[src/rtl/mem_write_ctrl_pkg.sv]
`timescale 1ns/1ps
`default_nettype none
// ============================================================================
// Module      : mem_write_ctrl_pkg
// Description : Shared definitions for the UART-driven RAM write path:
//               write-controller state encoding, host command bytes and the
//               default inter-byte timeout.
// Revision    : 1.0 - initial release
// ============================================================================
package mem_write_ctrl_pkg;

   // Write-controller states
   typedef enum logic [2:0] {
      S_IDLE     = 3'd0,
      S_GET_ADDR = 3'd1,
      S_GET_LEN  = 3'd2,
      S_GET_DATA = 3'd3,
      S_DONE     = 3'd4,
      S_REARM    = 3'd5
   } state_t;

   // Command bytes decoded by the main control FSM
   localparam logic [7:0] CMD_WR = 8'h0F;
   localparam logic [7:0] CMD_RD = 8'hF0;

   // 100 ms at 50 MHz
   localparam int DEFAULT_TIMEOUT_CYC = 5_000_000;

endpackage
`default_nettype wire

[src/rtl/mem_write_ctrl_byte_timeout.sv]
`timescale 1ns/1ps
`default_nettype none
// ============================================================================
// Module      : byte_timeout
// Description : Inter-byte inactivity watchdog. Reloaded on every accepted
//               byte (or frame start), counts down while enabled, and flags
//               expiry so that the owner's registered done/err outputs land
//               exactly TIMEOUT_CYC cycles after the last reload.
// Revision    : 1.0 - initial release
// ============================================================================
module byte_timeout
   import mem_write_ctrl_pkg::*;
#(
   parameter int TIMEOUT_CYC = DEFAULT_TIMEOUT_CYC
) (
   input  logic clk,
   input  logic rst,
   input  logic load,
   input  logic en,
   output logic expired
);

   localparam int              CNT_W    = $clog2(TIMEOUT_CYC + 1);
   localparam logic [CNT_W-1:0] LOAD_VAL = CNT_W'(TIMEOUT_CYC);
   localparam logic [CNT_W-1:0] ONE      = CNT_W'(1);
   // Expiry is raised three counts early: one for the reload cycle, one for
   // the DONE state and one for the registered done_wr behind it.
   localparam logic [CNT_W-1:0] FIRE_AT  = CNT_W'(3);

   logic [CNT_W-1:0] count;

   // Reload on activity, otherwise count down while the owner is waiting
   always_ff @(posedge clk) begin
      if (rst) begin
         count <= '0;
      end else if (load) begin
         count <= LOAD_VAL;
      end else if (en && (count != '0)) begin
         count <= count - ONE;
      end
   end

   assign expired = en && (count == FIRE_AT);

endmodule
`default_nettype wire

[src/rtl/mem_write_ctrl.sv]
`timescale 1ns/1ps
`default_nettype none
// ============================================================================
// Module      : mem_write_ctrl
// Description : Receives an ADDR / LEN / payload frame from the UART while
//               start_wr is held and writes the payload into the byte RAM at
//               consecutive (wrapping) addresses. Signals completion with a
//               one-cycle done_wr, flagged with err_wr on inter-byte timeout.
// Revision    : 1.0 - initial release
// ============================================================================
module mem_write_ctrl
   import mem_write_ctrl_pkg::*;
#(
   parameter int ADDR_W      = 8,
   parameter int TIMEOUT_CYC = DEFAULT_TIMEOUT_CYC
) (
   input  logic              clk,
   input  logic              rst,
   input  logic              start_wr,
   input  logic              rxrdy,
   input  logic [7:0]        rxdw,
   output logic              mem_we,
   output logic [ADDR_W-1:0] mem_addr,
   output logic [7:0]        mem_din,
   output logic              done_wr,
   output logic              err_wr
);

   state_t            state, next_state;
   logic [ADDR_W-1:0] ptr, ptr_next, addr_byte;
   logic [8:0]        remaining, remaining_next;
   logic              timed_out, timed_out_next;
   logic              mem_we_next, done_next, err_next;
   logic [ADDR_W-1:0] mem_addr_next;
   logic [7:0]        mem_din_next;
   logic              active, take, tmo_load, expired;

   // Address byte resized to the RAM address width
   if (ADDR_W > 8) begin : g_addr_zext
      assign addr_byte = {{(ADDR_W-8){1'b0}}, rxdw};
   end else if (ADDR_W == 8) begin : g_addr_same
      assign addr_byte = rxdw;
   end else begin : g_addr_trunc
      assign addr_byte = rxdw[ADDR_W-1:0];
   end

   assign active   = (state == S_GET_ADDR) || (state == S_GET_LEN) || (state == S_GET_DATA);
   assign take     = active && start_wr && rxrdy;
   assign tmo_load = ((state == S_IDLE) && start_wr) || take;

   byte_timeout #(
      .TIMEOUT_CYC (TIMEOUT_CYC)
   ) u_timeout (
      .clk     (clk),
      .rst     (rst),
      .load    (tmo_load),
      .en      (active),
      .expired (expired)
   );

   // State register plus registered outputs and datapath
   always_ff @(posedge clk) begin
      if (rst) begin
         state     <= S_IDLE;
         ptr       <= '0;
         remaining <= '0;
         timed_out <= 1'b0;
         mem_we    <= 1'b0;
         mem_addr  <= '0;
         mem_din   <= '0;
         done_wr   <= 1'b0;
         err_wr    <= 1'b0;
      end else begin
         state     <= next_state;
         ptr       <= ptr_next;
         remaining <= remaining_next;
         timed_out <= timed_out_next;
         mem_we    <= mem_we_next;
         mem_addr  <= mem_addr_next;
         mem_din   <= mem_din_next;
         done_wr   <= done_next;
         err_wr    <= err_next;
      end
   end

   // Next-state: abort on start_wr low beats a byte, a byte beats timeout
   always_comb begin
      next_state = state;
      case (state)
         S_IDLE:     if (start_wr) next_state = S_GET_ADDR;
         S_GET_ADDR: if (!start_wr) next_state = S_IDLE;
                     else if (rxrdy) next_state = S_GET_LEN;
                     else if (expired) next_state = S_DONE;
         S_GET_LEN:  if (!start_wr) next_state = S_IDLE;
                     else if (rxrdy) next_state = S_GET_DATA;
                     else if (expired) next_state = S_DONE;
         S_GET_DATA: if (!start_wr) next_state = S_IDLE;
                     else if (rxrdy) begin
                        if (remaining == 9'd1) next_state = S_DONE;
                     end else if (expired) next_state = S_DONE;
         S_DONE:     next_state = S_REARM;
         S_REARM:    if (!start_wr) next_state = S_IDLE;
         default:    next_state = S_IDLE;
      endcase
   end

   // Next values of the datapath and the registered outputs
   always_comb begin
      ptr_next       = ptr;
      remaining_next = remaining;
      timed_out_next = timed_out;
      mem_we_next    = 1'b0;
      mem_addr_next  = mem_addr;
      mem_din_next   = mem_din;
      done_next      = 1'b0;
      err_next       = 1'b0;
      case (state)
         S_IDLE: timed_out_next = 1'b0;
         S_GET_ADDR: if (start_wr) begin
            if (rxrdy) ptr_next = addr_byte;
            else if (expired) timed_out_next = 1'b1;
         end
         S_GET_LEN: if (start_wr) begin
            if (rxrdy) remaining_next = (rxdw == 8'd0) ? 9'd256 : {1'b0, rxdw};
            else if (expired) timed_out_next = 1'b1;
         end
         S_GET_DATA: if (start_wr) begin
            if (rxrdy) begin
               mem_we_next    = 1'b1;
               mem_addr_next  = ptr;
               mem_din_next   = rxdw;
               ptr_next       = ptr + ADDR_W'(1);
               remaining_next = remaining - 9'd1;
            end else if (expired) begin
               timed_out_next = 1'b1;
            end
         end
         S_DONE: begin
            done_next = 1'b1;
            err_next  = timed_out;
         end
         default: ;
      endcase
   end

endmodule
`default_nettype wire

[config.mk]
export PLATFORM = ihp-sg13g2
export DESIGN_NAME = mem_write_ctrl
export DESIGN_NICKNAME = d
export VERILOG_FILES = /design/src/rtl/mem_write_ctrl_pkg.sv /design/src/rtl/mem_write_ctrl_byte_timeout.sv /design/src/rtl/mem_write_ctrl.sv
export SDC_FILE = /design/constraint.sdc
export NUM_CORES = 1
export LEC_CHECK = 0
export BUFFER_PORTS_ARGS = -buffer_cell sg13g2_buf_2
export CAP_MARGIN = 5
export CORE_MARGIN = 20
export CORE_UTILIZATION = 55
export CTS_CLUSTER_SIZE = 7
export DETAILED_ROUTE_END_ITERATION = 10
export GPL_TIMING_DRIVEN = 1
export PLACE_DENSITY = 0.82
export SLEW_MARGIN = 10
export SYNTH_ARGS = -nofsm -noshare
export SYNTH_HDL_FRONTEND = slang
export SYNTH_SLANG_ARGS = --single-unit
[constraint.sdc]
create_clock -name clk -period 1.41 [get_ports clk]
set_input_delay 0.0705 -clock clk [delete_from_list [all_inputs] [get_ports clk]]
set_output_delay 0.0705 -clock clk [all_outputs]
set_load 0.01 [all_outputs]
==> qor.yml <==
hold_class: "in2reg"
routed_wl_um: 11800
multi_input_area_um2: 2910
p_total_uw: 4340
pwr-share-seq_pct: 59.2
dp_cells: 518
hpwl_um: 8900
vias: 3298
synth.distinct_cells: 32
initial_core_util_pct: 57.8
n_fill_cell: 504
ff2ff_path_depth: 6
switching_share_pct: 18.3
wl_metal4_um: 586
drt-initial-drc-count: 283
cts_buffers: 17
cts_buffer_depth: 2
gr-total-overflow: 0
grt_pass1_vias: 3172
pin_count: 31
wire_per_inst_um: 21.5
taps: 0
cts_tree: "built"
ant_nets: 0
hold_viol_final: 0
layout_setup_ws_ns: 0.0792
dr_wl_metal3_um: 4370
setup_viol: 0
fin_crit_sh_pct: 94.4
grt_max_degree: 17
r2r_start: "u_timeout.count[0]"
fin_crit_ns: 1.33
status: "finished, violations left"
p_leak_uw: 0.243
critPathMaxFanout: 7
min_from: "start_wr"
wl_metal2_um: 6840
cts.sinks: 63
skew_ns: 0.00276
cp.arrival_ns: 1.53
powerDensity_nw_per_um2: 567
vias_per_cell: 6.02
regArea_um2: 3090
syn_inst: 412
rows: 27
core-area_um2: 10800
drv_cap: 0
path_class: "reg2reg"
layout-drive-gt1-share_pct: 11.3
nNetsFinal: 561
cp.required_ns: 1.61
die_x_um: 147
hold_slack_ns: 0.0462
violations: "fanout limit"
layout.cells.non_filler: 548
ir_worst_vdd_uv: 7760
max_freq_mhz: 751
track_usage_pct: 7.74
cts-root-buf: "buf_4"
ys_seq_area_share_pct: 49.3
rrSetupSlack_ns: 0.08
ys_ff_latch: 63
pre_cts_ws_ns: 0.0663
htreeDepth: 4
synth_ff_type: "dfrbpq_1"
antenna_found_initial: 0
maxSlewViolCount: 0
startpoint_type: "register"
die-height_um: 147
grt_pass1_wl_um: 19100
cp-end-kind: "register"
detail_route.first_pass.iterations: 4
rr_endpoint: "u_timeout.count[20]"
fin_tns_setup_ns: 0
power.internal_uw: 3550
slew_headroom_pct: 86.3
port_buffers: 30
antenna_cells: 0
clk_latency_ns: 0.33
comb_power_share_pct: 10.2
place_congestion: 0.491
syn_area_per_cell_um2: 15.2
worstMarginPinSlew_ns: 0.343
yosysWarnings: 1
p_switching_uw: 793
dieArea_um2: 21500
drc: 0
hold_depth: 4
clk_pin_slew_worst_paths_ns: 0.03
drv_fanout: 1
synth_area_um2: 6260
whs_endpoint: "state[1]"
rsz0062_at_grt: "yes"
clockPowerShare_pct: 30.6
syn_to_final_growth_pct: 22.4
==> worst max-delay path: stages, from the launching register on <==
cell	delay (ns)
dfrbpq_1	0.22
nor4_2	0.22
and3_2	0.24
nand4_1	0.14
buf_1	0.15
or3_1	0.16
a21oi_1	0.07
==> how the worst max path moves through the flow <==
| stage | cells after the start | to | slack, ns | from |
|---|---|---|---|---|
| after CTS | 6 | u_timeout.count[20] | 0.05 | u_timeout.count[0] |
| after global routing | 6 | u_timeout.count[20] | -0.01 | u_timeout.count[0] |
| final | 6 | u_timeout.count[20] | 0.08 | u_timeout.count[0] |
| after detailed placement | 6 | u_timeout.count[20] | 0.07 | u_timeout.count[0] |
| after global placement | 6 | u_timeout.count[20] | 0.12 | state[2] |
| after floorplan | 8 | u_timeout.count[20] | 0.22 | state[0] |
==> metrics by stage <==
step | cell area [um^2] | utilization [%]
finish | 7650 | 70.7
global route | 7650 | 70.7
CTS | 7640 | 70.6
detailed placement | 7080 | 65.4
global placement | 7080 | 65.4
floorplan | 6710 | -
==> cell usage after synthesis, drive strengths merged, types with 5 or more instances <==
| library cell | count | area, um^2 |
|---|---|---|
| nand3b | 5 | 63.5 |
| or2 | 6 | 56.2 |
| and2 | 13 | 118 |
| nor3 | 21 | 220 |
| nand3 | 12 | 109 |
| nor4 | 12 | 174 |
| o21ai | 27 | 245 |
| nand4 | 10 | 109 |
| nand2b | 18 | 163 |
| nor2 | 41 | 298 |
| nand2 | 54 | 396 |
| a21oi | 62 | 562 |
| a22oi | 6 | 65.1 |
| inv | 11 | 59.9 |
| dfrbpq | 63 | 3090 |
| buf | 23 | 189 |
| nor2b | 8 | 72.6 |
| a221oi | 5 | 72.6 |
==> repair_timing <==
item,CTS,global route
hold buffers,10,0
setup buffers,0,2
resized for setup,0,1
endpoints found under the setup margin,0,6
hold endpoints to repair,14,0
==> layout by cell type (no fill, tap or decap), drive strengths merged, types with 2 or more instances in the layout <==
cell and n:
a21o 2, a21oi 62, a221oi 5, a22oi 6, and2 13, and3 3
and4 2, buf 86, dfrbpq 63, dlygate4sd3 10, inv 12, nand2 54
nand2b 18, nand3 12, nand3b 5, nand4 10, nor2 41, nor2b 8
nor3 21, nor4 12, o21ai 27, or2 6, or3 2, tiehi 63
xor2 3
==> power by group through the flow <==
stage	combinational [uW]	sequential, uW	clock (uW)
2_1_floorplan	319	2580	0
3_3_place_gp	397	2590	0
3_5_place_dp	413	2590	0
4_1_cts	432	2570	1360
5_1_grt	489	2580	1420
6_report	443	2570	1330
==> sequential cells by signal (all words and copies together), names as in the netlist <==
register,count
mem_we,1
state,3
err_wr,1
ptr,8
mem_addr,8
remaining,9
timed_out,1
done_wr,1
mem_din,8
u_timeout.count,23
==> metal layers <==
layer   up-vias  GRT usage, %  part of all wire (%)
Metal5        -             0                     0
Metal1     1698             -                     -
Metal4        0             0                   5.0
Metal3       99          10.3                    37
Metal2     1501          22.1                    58
==> cell families (layout without fill, tap and decap cells) <==
kind of cell              Yosys count  count (layout)  synth area share [%]
other                               1              63                 0.116
DFF                                63              63                  49.3
and+or+nand+nor                   208             208                  30.1
buffers and inverters              34             108                  3.97
AOI/OAI and AO/OA                 102             102                  15.5
xor gates and xnor gates            4               4                 0.928
==> cell type report <==
| type | count | area share (%) |
|---|---|---|
| clock buffers | 17 | 5.12 |
| clock inverters | 1 | 0.0711 |
| inverters | 11 | 0.782 |
| multi-input cells | 314 | 38.1 |
| flip-flops and latches | 63 | 40.3 |
| tie cells | 63 | 5.97 |
| repair buffers | 79 | 9.67 |
(Power assumes the default switching activity.)
